===== config.mk =====
export PLATFORM = ihp-sg13g2
export DESIGN_NAME = squareroot_mahsqr_k6
export DESIGN_NICKNAME = d
export VERILOG_FILES = /design/src/rtl/squareroot_mahsqr_pkg.sv /design/src/rtl/sqrt_rec_step.sv /design/src/rtl/squareroot_mahsqr_k6.sv
export SDC_FILE = /design/constraint.sdc
export NUM_CORES = 1
export LEC_CHECK = 0
export BUFFER_PORTS_ARGS = -buffer_cell sg13g2_buf_2
export CORE_ASPECT_RATIO = 0.9
export CORE_MARGIN = 24
export CORE_UTILIZATION = 60
export CTS_CLUSTER_DIAMETER = 200
export DETAILED_ROUTE_END_ITERATION = 10
export PLACE_DENSITY = 0.84
export SYNTH_ARGS = -nofsm -noshare
export SYNTH_HDL_FRONTEND = slang
export SYNTH_HIERARCHICAL = 1
export SYNTH_SLANG_ARGS = --single-unit

===== constraint.sdc =====
create_clock -name clk -period 12.1 [get_ports clk]
set_clock_uncertainty 0.1 [all_clocks]
set_input_delay 1.21 -clock clk [delete_from_list [all_inputs] [get_ports clk]]
set_output_delay 1.21 -clock clk [all_outputs]
set_load 0.02 [all_outputs]

===== src/rtl/squareroot_mahsqr_pkg.sv =====
// Shared widths, types and helpers for the MAHSQR K=6 square-root block.
// Build option: MAHSQR_EXACT_LSB_EN selects a fully exact 8-bit root.
package squareroot_mahsqr_pkg;

    localparam int IN_W  = 16;
    localparam int OUT_W = IN_W / 2;
    localparam int K     = 6;

    typedef logic [IN_W-1:0]  radicand_t;
    typedef logic [OUT_W-1:0] root_t;
    typedef logic [8:0]       rem_t;

    // Exact root of a 4-bit value, used when the upper radicand bits are zero.
    function automatic logic [1:0] nibble_root(input logic [3:0] n);
        logic [1:0] r;
        if (n >= 4'd9) begin
            r = 2'd3;
        end else if (n >= 4'd4) begin
            r = 2'd2;
        end else if (n >= 4'd1) begin
            r = 2'd1;
        end else begin
            r = 2'd0;
        end
        return r;
    endfunction

endpackage


===== src/rtl/sqrt_rec_step.sv =====
// One restoring digit-recurrence step: consumes two radicand bits and
// produces one more root bit plus the updated partial remainder.
module sqrt_rec_step
    import squareroot_mahsqr_pkg::*;
(
    input  logic [8:0] part_rem,
    input  logic [7:0] part_root,
    input  logic [1:0] rad_bits,
    output logic [8:0] new_rem,
    output logic [7:0] new_root
);

    logic [10:0] acc;
    logic [10:0] trial;
    logic [10:0] diff;

    assign acc   = {part_rem, rad_bits};
    assign trial = {1'b0, part_root, 2'b01};
    assign diff  = acc - trial;

    always_comb begin
        new_rem  = rem_t'(acc);
        new_root = root_t'({part_root, 1'b0});
        if (acc >= trial) begin
            new_rem  = rem_t'(diff);
            new_root = root_t'({part_root, 1'b1});
        end
    end

endmodule


===== src/rtl/squareroot_mahsqr_k6.sv =====
// Approximate 16-bit square root for Sobel magnitude, registered 8-bit output.
// Build option: MAHSQR_EXACT_LSB_EN replaces the 2-bit approximation with exact steps.
module squareroot_mahsqr_k6
    import squareroot_mahsqr_pkg::*;
(
    input  logic        clk,
    input  logic        rst,
    input  logic [15:0] R,
    output logic [7:0]  final_op
);

`ifdef MAHSQR_EXACT_LSB_EN
    localparam int N_STEPS = OUT_W;
`else
    localparam int N_STEPS = K;
`endif

    rem_t  rem_c  [0:N_STEPS];
    root_t root_c [0:N_STEPS];
    root_t root_nxt;

    assign rem_c[0]  = '0;
    assign root_c[0] = '0;

    for (genvar i = 0; i < N_STEPS; i++) begin : g_step
        sqrt_rec_step u_step (
            .part_rem  (rem_c[i]),
            .part_root (root_c[i]),
            .rad_bits  (R[IN_W-1-2*i -: 2]),
            .new_rem   (rem_c[i+1]),
            .new_root  (root_c[i+1])
        );
    end

`ifdef MAHSQR_EXACT_LSB_EN
    assign root_nxt = root_c[N_STEPS];
`else
    rem_t       q9;
    rem_t       q2;
    rem_t       q3;
    rem_t       rem2;
    logic [1:0] lsb;

    assign q9   = rem_t'(root_c[K]);
    assign q2   = {q9[7:0], 1'b0};
    assign q3   = q9 + q2;
    assign rem2 = rem_t'({rem_c[K], 1'b0});

    // Lower bits estimate 2*rem/q, the first-order correction of sqrt(q^2+rem).
    always_comb begin
        lsb = 2'd0;
        if (q9 == '0) begin
            lsb = nibble_root(R[3:0]);
        end else if (rem2 >= q3) begin
            lsb = 2'd3;
        end else if (rem2 >= q2) begin
            lsb = 2'd2;
        end else if (rem2 >= q9) begin
            lsb = 2'd1;
        end
    end

    assign root_nxt = {root_c[K][5:0], lsb};
`endif

    always_ff @(posedge clk) begin
        if (rst) begin
            final_op <= '0;
        end else begin
            final_op <= root_nxt;
        end
    end

endmodule


==> qor.yml, run 1 <==
setup_path:
  cpMostUsedCell: "nor3_2"
  worstPathArrival_ns: 9.73
  critical-path-max-stage-delay_ns: 0.23
  cp-end-kind: "register"
  start_kind: "input port"
  crit_fanout: 8
  critPathSlowestCell: "xor2_1"
  criticalPathCategory: "input port to register"
  cp.required_ns: 12.02
die:
  fp-row-count: 24
  die-width_um: 155
  tapCellCount: 0
  die_area_sq_um: 22500
  die_y_um: 145
  io_pins: 26
  core_sq_um: 9710
  initial_core_util_pct: 64.0
cts:
  cts.repair.resized: 0
  cts_hold_buf: 0
  cts_num_sinks: 8
  cts_tree: "built"
  cts_buffers: 3
  cts-root-buf: "buf_4"
  cts.clk_slew.worst_paths_ns: 0.03
  cts_buffer_depth: 2
  h-tree-depth: 1
  post-cts-setup-buffers: 0
final_layout:
  top_regs: "final_op: 8 flops"
  final_nets: 648
  antennaDiodeCount: 0
  drive_gt1_share_pct: 11.5
  final_util_pct: 67.9
  fin_area_sq_um: 6600
  largest_reg_flops: 8
  max_flop_register: "final_op"
  area_delta_synth_final_pct: 6.07
grt:
  grt_antenna_before_repair: 0
  grt_max_degree: 23
  overflow: 0
  grt_pass1_vias: 3510
  grt_pass1_wl_um: 19800
  grt.busiest_layer: "Metal2"
  grtUsagemetal4_pct: 0.0396
  grt_use_metal3_pct: 9.78
  metal2_usage_pct: 18.4
  grt_use_total_pct: 6.84
timing:
  setup_violations: 0
  post-route-period-util_pct: 81.1
  tightest_slew_ns: 0.282
  drv_fanout: 0
  hold_viol_final: 0
  fmax_mhz: 102
  hold_slack_ns: 1.12
  rsz0062_at_grt: "no"
  finalCriticalPeriod_ns: 9.81
  slew_headroom_pct: 88.7
  tns_ns: 0
  drv_slew: 0
placement:
  place_area_sq_um: 6550
  gp_congestion: 0.493
  portBuffers: 25
  dp_hpwl_um: 9480
routing:
  ant_nets: 0
  dr_total_vias: 3598
  drt_iter0_drc: 274
  wl_um: 11300
  drtPass1Iterations: 4
  viasPerCell: 5.73
  routedWlPerCell_um: 18.0
  drc_errors: 0
job:
  maxCapViolations: 0
run_status:
  status: "completed"
synthesis:
  synth_warnings: 9
  synth_area_sq_um: 6220
  syn-mean-instance-area_sq_um: 10.9
  synth_cells: 571
hold_path:
  holdCritPathClass: "input port to register"
worst paths after layout:
path               from                     end  slack [ns]  cells after the start
setup / recovery  R[14]  final_op[0]$_SDFF_PP0_        2.29                     59
hold / removal      rst  final_op[6]$_SDFF_PP0_        1.12                      2
metal layers:
layer | routed length (um) | vias up
Metal1 | - | 1943
Metal2 | 6120 | 1537
Metal3 | 4560 | 118
Metal4 | 661 | 0
Metal5 | 0 | -
metrics by stage:
step,cells,setup WS (ns)
2_1_floorplan,635,3.45
3_3_place_gp,625,2.64
3_5_place_dp,625,2.23
4_1_cts,628,2.38
5_1_grt,628,1.37
6_report,628,2.29
cells in the final DEF, fill, tap and decap left out, drive strengths merged, types with 7 or more instances in the layout:
cell,instances
xor2,60
tielo,58
nor3,57
o21ai,53
xnor2,49
buf,46
inv,41
nand2,41
nor2,40
a21oi,33
nand2b,21
nor2b,20
a22oi,14
and2,13
a21o,13
a221oi,12
nand3,8
dfrbpq,8
tiehi,8
or2,8
and3,7
area by class of cell:
class | count | area [sq um]
multi-input combinational | 467 | 5090
fill | 576 | 3120
tie | 66 | 479
sequential | 8 | 392
timing repair buffer | 43 | 357
inverter | 41 | 229
clock buffer | 3 | 43.5
critical path: cells and delay by family:
family / cells / cell delay [ns]
AO/OA/AOI/OAI: 20 / 3.29
AND/OR/NAND/NOR: 30 / 3.60
XOR/XNOR: 6 / 1.27
buffers and inverters: 3 / 0.37
Power of run 1 is not shown: default switching activity piles up to over one toggle a cycle in this logic, so the estimate is an artifact.
==> inputs of run 2 (changes only) <==
--- a/config.mk
+++ b/config.mk
@@ -5,13 +5,14 @@
 export SDC_FILE = /design/constraint.sdc
 export NUM_CORES = 1
 export LEC_CHECK = 0
+export ABC_AREA = 1
 export BUFFER_PORTS_ARGS = -buffer_cell sg13g2_buf_2
 export CORE_ASPECT_RATIO = 0.9
 export CORE_MARGIN = 24
-export CORE_UTILIZATION = 60
+export CORE_UTILIZATION = 59
 export CTS_CLUSTER_DIAMETER = 200
 export DETAILED_ROUTE_END_ITERATION = 10
-export PLACE_DENSITY = 0.84
+export PLACE_DENSITY = 0.86
 export SYNTH_ARGS = -nofsm -noshare
 export SYNTH_HDL_FRONTEND = slang
 export SYNTH_HIERARCHICAL = 1
==> constraint.sdc (replaced) <==
create_clock -name clk -period 8.21 [get_ports clk]
set_clock_uncertainty 0.1 [all_clocks]
set_input_delay 0.821 -clock clk [delete_from_list [all_inputs] [get_ports clk]]
set_output_delay 0.821 -clock clk [all_outputs]
set_load 0.02 [all_outputs]
==> run 2 against run 1 <==
Effect of this change: the run now ends with negative setup slack unresolved; wire length grew 45%; count of clock-buffer cells in the layout is the same; final area grew 15%; area after synthesis shrank 3.6%; worst setup slack lost 2.9 ns; critical path type unchanged; critical endpoint is now final_op[1]$_SDFF_PP0_.
==> qor.yml, run 2 <==
run_status:
  status: "finished, violations left"  # was completed
  violations: "negative setup slack"
final_layout:
  multi_input_area_sq_um: 4920  # was 5090 sq um
  antennaDiodeCount: 0  # unchanged
  nFillCells: 401  # was 576
  final_common_cell: "buf_1"  # was xor2_1
  largest_reg_flops: 8  # unchanged
  regArea_sq_um: 392  # unchanged
  top_regs: "final_op: 8 flops"  # unchanged
  max_flop_register: "final_op"  # unchanged
  layout_common_cells: "buf_1 (161), nand2_2 (98), xnor2_1 (80), nand2_1 (57), nor2_1 (52)"  # was xor2_1 (60), tielo (58), o21ai_1 (53), xnor2_1 (49), nor3_1 (45)
  final_nets: 799  # was 648
  fin_area_sq_um: 7580  # was 6600 sq um
  drive_gt1_share_pct: 24.3  # was 11.5%
  area_delta_synth_final_pct: 26.5  # was 6.07%
grt:
  grt_pass1_vias: 3400  # was 3,510
  grt_use_total_pct: 7.03  # was 6.84%
  grt_antenna_before_repair: 0  # unchanged
  grt_max_degree: 18  # was 23
  overflow: 0  # unchanged
  grt_pass1_wl_um: 19000  # was 19,800 um
routing:
  ant_nets: 0  # unchanged
  routedWlPerCell_um: 21.2  # was 18.0 um
  wl_metal4_um: 3090  # was 661 um
  drc_errors: 0  # unchanged
  wl_um: 16500  # was 11,300 um
  topRoutingLayerUsed: "Metal5"  # was Metal4
  wl_metal3_um: 5170  # was 4560 um
  viasPerCell: 5.80  # was 5.73
  drtPass1Iterations: 5  # was 4
  dr_total_vias: 4522  # was 3,598
  wl_metal2_um: 8170  # was 6120 um
  drt_iter0_drc: 620  # was 274
placement:
  gp_congestion: 0.498  # was 0.493
  dp_slack_ns: -0.414  # was 2.23 ns
  place_area_sq_um: 6370  # was 6550 sq um
  dp_hpwl_um: 8410  # was 9480 um
  portBuffers: 25  # unchanged
cts:
  cts_num_sinks: 8  # unchanged
  cts.clk_slew.worst_paths_ns: 0.04  # was 0.03 ns
  cts_tree: "built"  # unchanged
  h-tree-depth: 1  # unchanged
  cts_buffer_depth: 2  # unchanged
  cts-root-buf: "buf_4"  # unchanged
  cts_buffers: 3  # unchanged
timing:
  worst_slack_ns: -0.661  # was 2.29 ns
  fmax_mhz: 113
  drv_fanout: 0  # unchanged
  hold_viol_final: 0  # unchanged
  tightest_slew_ns: 0.267  # was 0.282 ns
  slew_headroom_pct: 89.3  # was 88.7%
  drv_slew: 0  # unchanged
  hold_slack_ns: 0.759  # was 1.12 ns
  finalCriticalPeriod_ns: 8.87
  setup_violations: 2  # was 0
  rsz0062_at_grt: "yes"  # was no
  post-route-period-util_pct: 108
die:
  tapCellCount: 0  # unchanged
  initial_core_util_pct: 62.3  # was 64.0%
  fp-row-count: 24  # unchanged
  die_y_um: 144  # was 145 um
  die_area_sq_um: 22100  # was 22,500 sq um
  io_pins: 26  # unchanged
  die-width_um: 154  # was 155 um
  core_sq_um: 9620  # was 9710 sq um
setup_path:
  critPathSlowestCell: "xnor2_1"  # was xor2_1
  worstPathArrival_ns: 8.81  # was 9.73 ns
  startpoint: "R[15]"  # was R[14]
  cp.required_ns: 8.15  # was 12.02 ns
  cpMostUsedCell: "nand2_2"  # was nor3_2
  cp-end-kind: "register"  # unchanged
  start_kind: "input port"  # unchanged
  critical-path-max-stage-delay_ns: 0.21  # was 0.23 ns
  crit_fanout: 8  # unchanged
  criticalPathCategory: "input port to register"  # unchanged
  crit_path_end: "final_op[1]$_SDFF_PP0_"  # was final_op[0]$_SDFF_PP0_
synthesis:
  synth_cells: 577  # was 571
  synth_warnings: 9  # unchanged
  syn-mean-instance-area_sq_um: 10.4  # was 10.9 sq um
  synth_area_sq_um: 5990  # was 6220 sq um
job:
  maxCapViolations: 0  # unchanged
hold_path:
  holdCritPathClass: "input port to register"  # unchanged
==> run 2: worst min path at each step <==
stage | from | endpoint | slack [ns] | cells past startpoint
after detailed placement | rst | final_op[2]$_SDFF_PP0_ | 0.92 | 2
final | rst | final_op[2]$_SDFF_PP0_ | 0.76 | 2
after global placement | rst | final_op[3]$_SDFF_PP0_ | 0.91 | 2
after global routing | rst | final_op[2]$_SDFF_PP0_ | 0.76 | 2
after CTS | rst | final_op[5]$_SDFF_PP0_ | 0.75 | 2
after floorplan | rst | final_op[2]$_SDFF_PP0_ | 0.78 | 1
==> run 2: worst max-delay path: cells and delay by family <==
family	cells	cell delay, ns
simple gates	77	4.59
xor+xnor	6	0.93
buf+inv	21	1.82
compound gates	6	0.67
==> run 2: timing repair <==
action,4_1_cts,5_1_grt
setup buffers,52,87
pin swaps,15,42
gates resized for setup,7,37
setup endpoints to repair,2,3
hold buffers,0,0
==> run 2: metal layers <==
layer   vias to the layer above  track usage (%)
Metal1                     2117                -
Metal2                     1956             20.3
Metal3                      440             9.16
Metal4                        9            0.170
Metal5                        -                0
==> run 2: final cells by class <==
cell class / count / share of cell area, %
repair buffers: 198 / 20.7
multi-input cells: 472 / 64.9
tie cells: 54 / 5.17
clock buffers: 3 / 0.574
flip-flops and latches: 8 / 5.17
inverters: 44 / 3.49
==> run 2: per-stage QoR <==
stage	setup TNS (ns)	cells	utilization, %
global route	-2.88	779	78.8
CTS	0	700	70.9
finish	-1.32	779	78.8
global placement	-0.0361	645	66.2
floorplan	0	629	-
detailed placement	-0.780	645	66.2
Power of run 2 is left out for the same reason.
==> inputs of run 3 (changes only) <==
--- a/config.mk
+++ b/config.mk
@@ -9,11 +9,11 @@
 export BUFFER_PORTS_ARGS = -buffer_cell sg13g2_buf_2
 export CORE_ASPECT_RATIO = 0.9
 export CORE_MARGIN = 24
-export CORE_UTILIZATION = 59
+export CORE_UTILIZATION = 54
 export CTS_CLUSTER_DIAMETER = 200
 export DETAILED_ROUTE_END_ITERATION = 10
-export PLACE_DENSITY = 0.86
+export PLACE_DENSITY = 0.84
+export RECOVER_POWER = 100
 export SYNTH_ARGS = -nofsm -noshare
 export SYNTH_HDL_FRONTEND = slang
-export SYNTH_HIERARCHICAL = 1
 export SYNTH_SLANG_ARGS = --single-unit
==> run 3 against run 2 <==
Effect of this change: the flow now finishes without violations; wire length down 69%; synthesized cell count fell by 51%; count of clock-buffer cells in the layout unchanged; die area is 35% lower; non-clock buffer count shrank 163; core utilization shrank 15 points; worst hold slack worse by 0.036 ns; worst setup slack better by 3.5 ns; critical path type unchanged; highest routed layer unchanged.
==> qor.yml, run 3 <==
grt:
  grt_antenna_before_repair: 0  # unchanged
  grt_max_degree: 9  # was 18
  grt_use_total_pct: 4.95  # was 7.03%
  grt_pass1_vias: 1737  # was 3,400
  overflow: 0  # unchanged
  grt_pass1_wl_um: 9050  # was 19,000 um
setup_path:
  critical-path-max-stage-delay_ns: 0.18  # was 0.21 ns
  critPathSlowestCell: "inv_1"  # was xnor2_1
  cpMostUsedCell: "nand2_1"  # was nand2_2
  crit_fanout: 8  # unchanged
  start_kind: "input port"  # unchanged
  startpoint: "R[12]"  # was R[15]
  cp-end-kind: "register"  # unchanged
  cp.required_ns: 8.15  # about the same
  criticalPathCategory: "input port to register"  # unchanged
  worstPathArrival_ns: 5.33  # was 8.81 ns
final_layout:
  layout_common_cells: "nand2_1 (69), inv_1 (34), nand3_1 (27), nor2_1 (24), buf_1 (18)"  # was buf_1 (161), nand2_2 (98), xnor2_1 (80), nand2_1 (57), nor2_1 (52)
  final_nets: 340  # was 799
  final_common_cell: "nand2_1"  # was buf_1
  top_regs: "final_op: 8 flops"  # unchanged
  drive_gt1_share_pct: 15.0  # was 24.3%
  area_delta_synth_final_pct: 9.74  # was 26.5%
  max_flop_register: "final_op"  # unchanged
  antennaDiodeCount: 0  # unchanged
  largest_reg_flops: 8  # unchanged
synthesis:
  yosys_register_bits: 8
  seq_area_frac_synth_pct: 13.9
  synth_warnings: 1  # was 9
  yosysUniqueCellTypes: 30
  yosys-top-cells-area: "nand2_1 (17%), dfrbpq_1 (14%), nand3_1 (8.7%)"
  ys_dominant_reg_cell: "dfrbpq_1"
  synth_area_sq_um: 2810  # was 5990 sq um
  synth_top_cell_area_share_pct: 17.3
  yosys.area.top_type: "nand2_1"
  syn-mean-instance-area_sq_um: 10.0  # was 10.4 sq um
  synthTopCellsByCount: "nand2_1 (67), inv_1 (31), nand3_1 (27), nor2_1 (22), nand2_2 (18)"
  synth_cells: 280  # was 577
  yosysMostFrequentCell: "nand2_1"
timing:
  drv_fanout: 0  # unchanged
  post-route-period-util_pct: 65.6  # was 108%
  tightest_slew_ns: 0.207  # was 0.267 ns
  finalCriticalPeriod_ns: 5.39  # was 8.87 ns
  rsz0062_at_grt: "no"  # was yes
  setup_violations: 0  # was 2
  hold_slack_ns: 0.723  # was 0.759 ns
  drv_slew: 0  # unchanged
  fmax_mhz: 186  # was 113 MHz
  hold_viol_final: 0  # unchanged
  tns_ns: 0  # was -1.32 ns
  slew_headroom_pct: 91.7  # was 89.3%
die:
  die-width_um: 124  # was 154 um
  tapCellCount: 0  # unchanged
  fp-row-count: 17  # was 24
  die_area_sq_um: 14400  # was 22,100 sq um
  die_y_um: 116  # was 144 um
  initial_core_util_pct: 57.7  # was 62.3%
  core_sq_um: 4870  # was 9620 sq um
  io_pins: 26  # unchanged
power_and_ir_drop:
  vdd_drop_max_v: 0.000820
  pwr-share-seq_pct: 19.0
  pwr_density_cell_nw_per_um2: 114
  power.share.clock_pct: 6.0
  power_frac_comb_pct: 75.0
  sw_frac_of_total_pct: 48.9
  p_leak_nw: 120
  p_int_uw: 180
  power.switching_uw: 172
job:
  maxCapViolations: 0  # unchanged
cts:
  cts.repair.resized: 0  # was 7
  cts_tree: "built"  # unchanged
  cts_hold_buf: 0  # unchanged
  h-tree-depth: 1  # unchanged
  cts_buffers: 3  # unchanged
  cts_num_sinks: 8  # unchanged
  cts-root-buf: "buf_4"  # unchanged
  post-cts-setup-buffers: 0  # was 52
  cts_buffer_depth: 2  # unchanged
  cts.clk_slew.worst_paths_ns: 0.03  # was 0.04 ns
routing:
  drtPass1Iterations: 4  # was 5
  routedWlPerCell_um: 15.9  # was 21.2 um
  ant_nets: 0  # unchanged
  dr_total_vias: 1717  # was 4,522
  drc_errors: 0  # unchanged
  wl_um: 5090  # was 16,500 um
  drt_iter0_drc: 93  # was 620
  viasPerCell: 5.37  # was 5.80
placement:
  gp_congestion: 0.498  # about the same
  portBuffers: 25  # unchanged
  dp_hpwl_um: 4460  # was 8410 um
hold_path:
  hold_start: "rst"  # unchanged
  holdCritPathClass: "input port to register"  # unchanged
run_status:
  status: "completed"  # was finished, violations left
-- run 3: changes by cell type in the layout (fill, tap and decap cells not counted), moves of 25 or more --
cell,before,now
nand2_2,98,16
buf_1,161,18
tielo,46,0
a21oi_1,39,14
nand2b_1,43,8
nor2_1,52,24
xnor2_1,80,14
-- run 3: worst max-delay path: cells and delay by family --
family / cells / cell delay (ns)
AND/OR/NAND/NOR: 30 / 2.21
buffers and inverters: 10 / 1.44
AO/OA/AOI/OAI: 8 / 0.85
-- run 3: layer usage --
metal | global-route usage [%] | up-vias | wire [um]
Metal1 | - | 969 | -
Metal2 | 12.7 | 708 | 2820
Metal3 | 7.67 | 38 | 2160
Metal4 | 0 | 2 | 112
Metal5 | 0 | - | 3
-- run 3: logic make-up (layout without fill, tap and decap cells) --
group	count (synthesis)	after routing	share of synthesized area [%]
XOR/XNOR	17	17	8.77
AO/OA/AOI/OAI	41	41	14.6
other	1	8	0.258
AND/OR/NAND/NOR	172	172	52.1
buffers and inverters	41	74	10.3
flip-flops	8	8	13.9
-- run 3: area by class of cell --
cell class | instances | area (sq um)
clock buffer | 3 | 43.5
fill | 300 | 1790
inverter | 36 | 203
multi-input combinational | 230 | 2100
sequential | 8 | 392
tie | 8 | 58.1
timing repair buffer | 35 | 285
-- run 3: worst paths after layout --
kind	endpoint	slack, ns	cells after the start
worst max-delay path	final_op[0]$_SDFF_PP0_	2.82	48
worst min-delay path	final_op[2]$_SDFF_PP0_	0.72	2
-- run 3: metrics by stage --
stage	util (%)	std cells	cell area [sq um]	power (mW)	setup WS [ns]
after floorplan	-	287	2860	0.292	4.26
after global placement	63.2	317	3080	0.327	3.18
after detailed placement	63.2	317	3080	0.335	3.02
after CTS	64.1	320	3120	0.356	3.17
after global routing	63.3	320	3090	0.393	2.21
final	63.3	320	3090	0.352	2.82
-- run 3: power by group through the flow --
stage               clock network (mW)  registers, mW  logic [mW]
global route                    0.0244         0.0670       0.302
global placement                     0         0.0672       0.260
CTS                             0.0215         0.0671       0.268
finish                          0.0211         0.0668       0.264
detailed placement                   0         0.0676       0.267
floorplan                            0         0.0728       0.219
(Power assumes the default switching activity.)
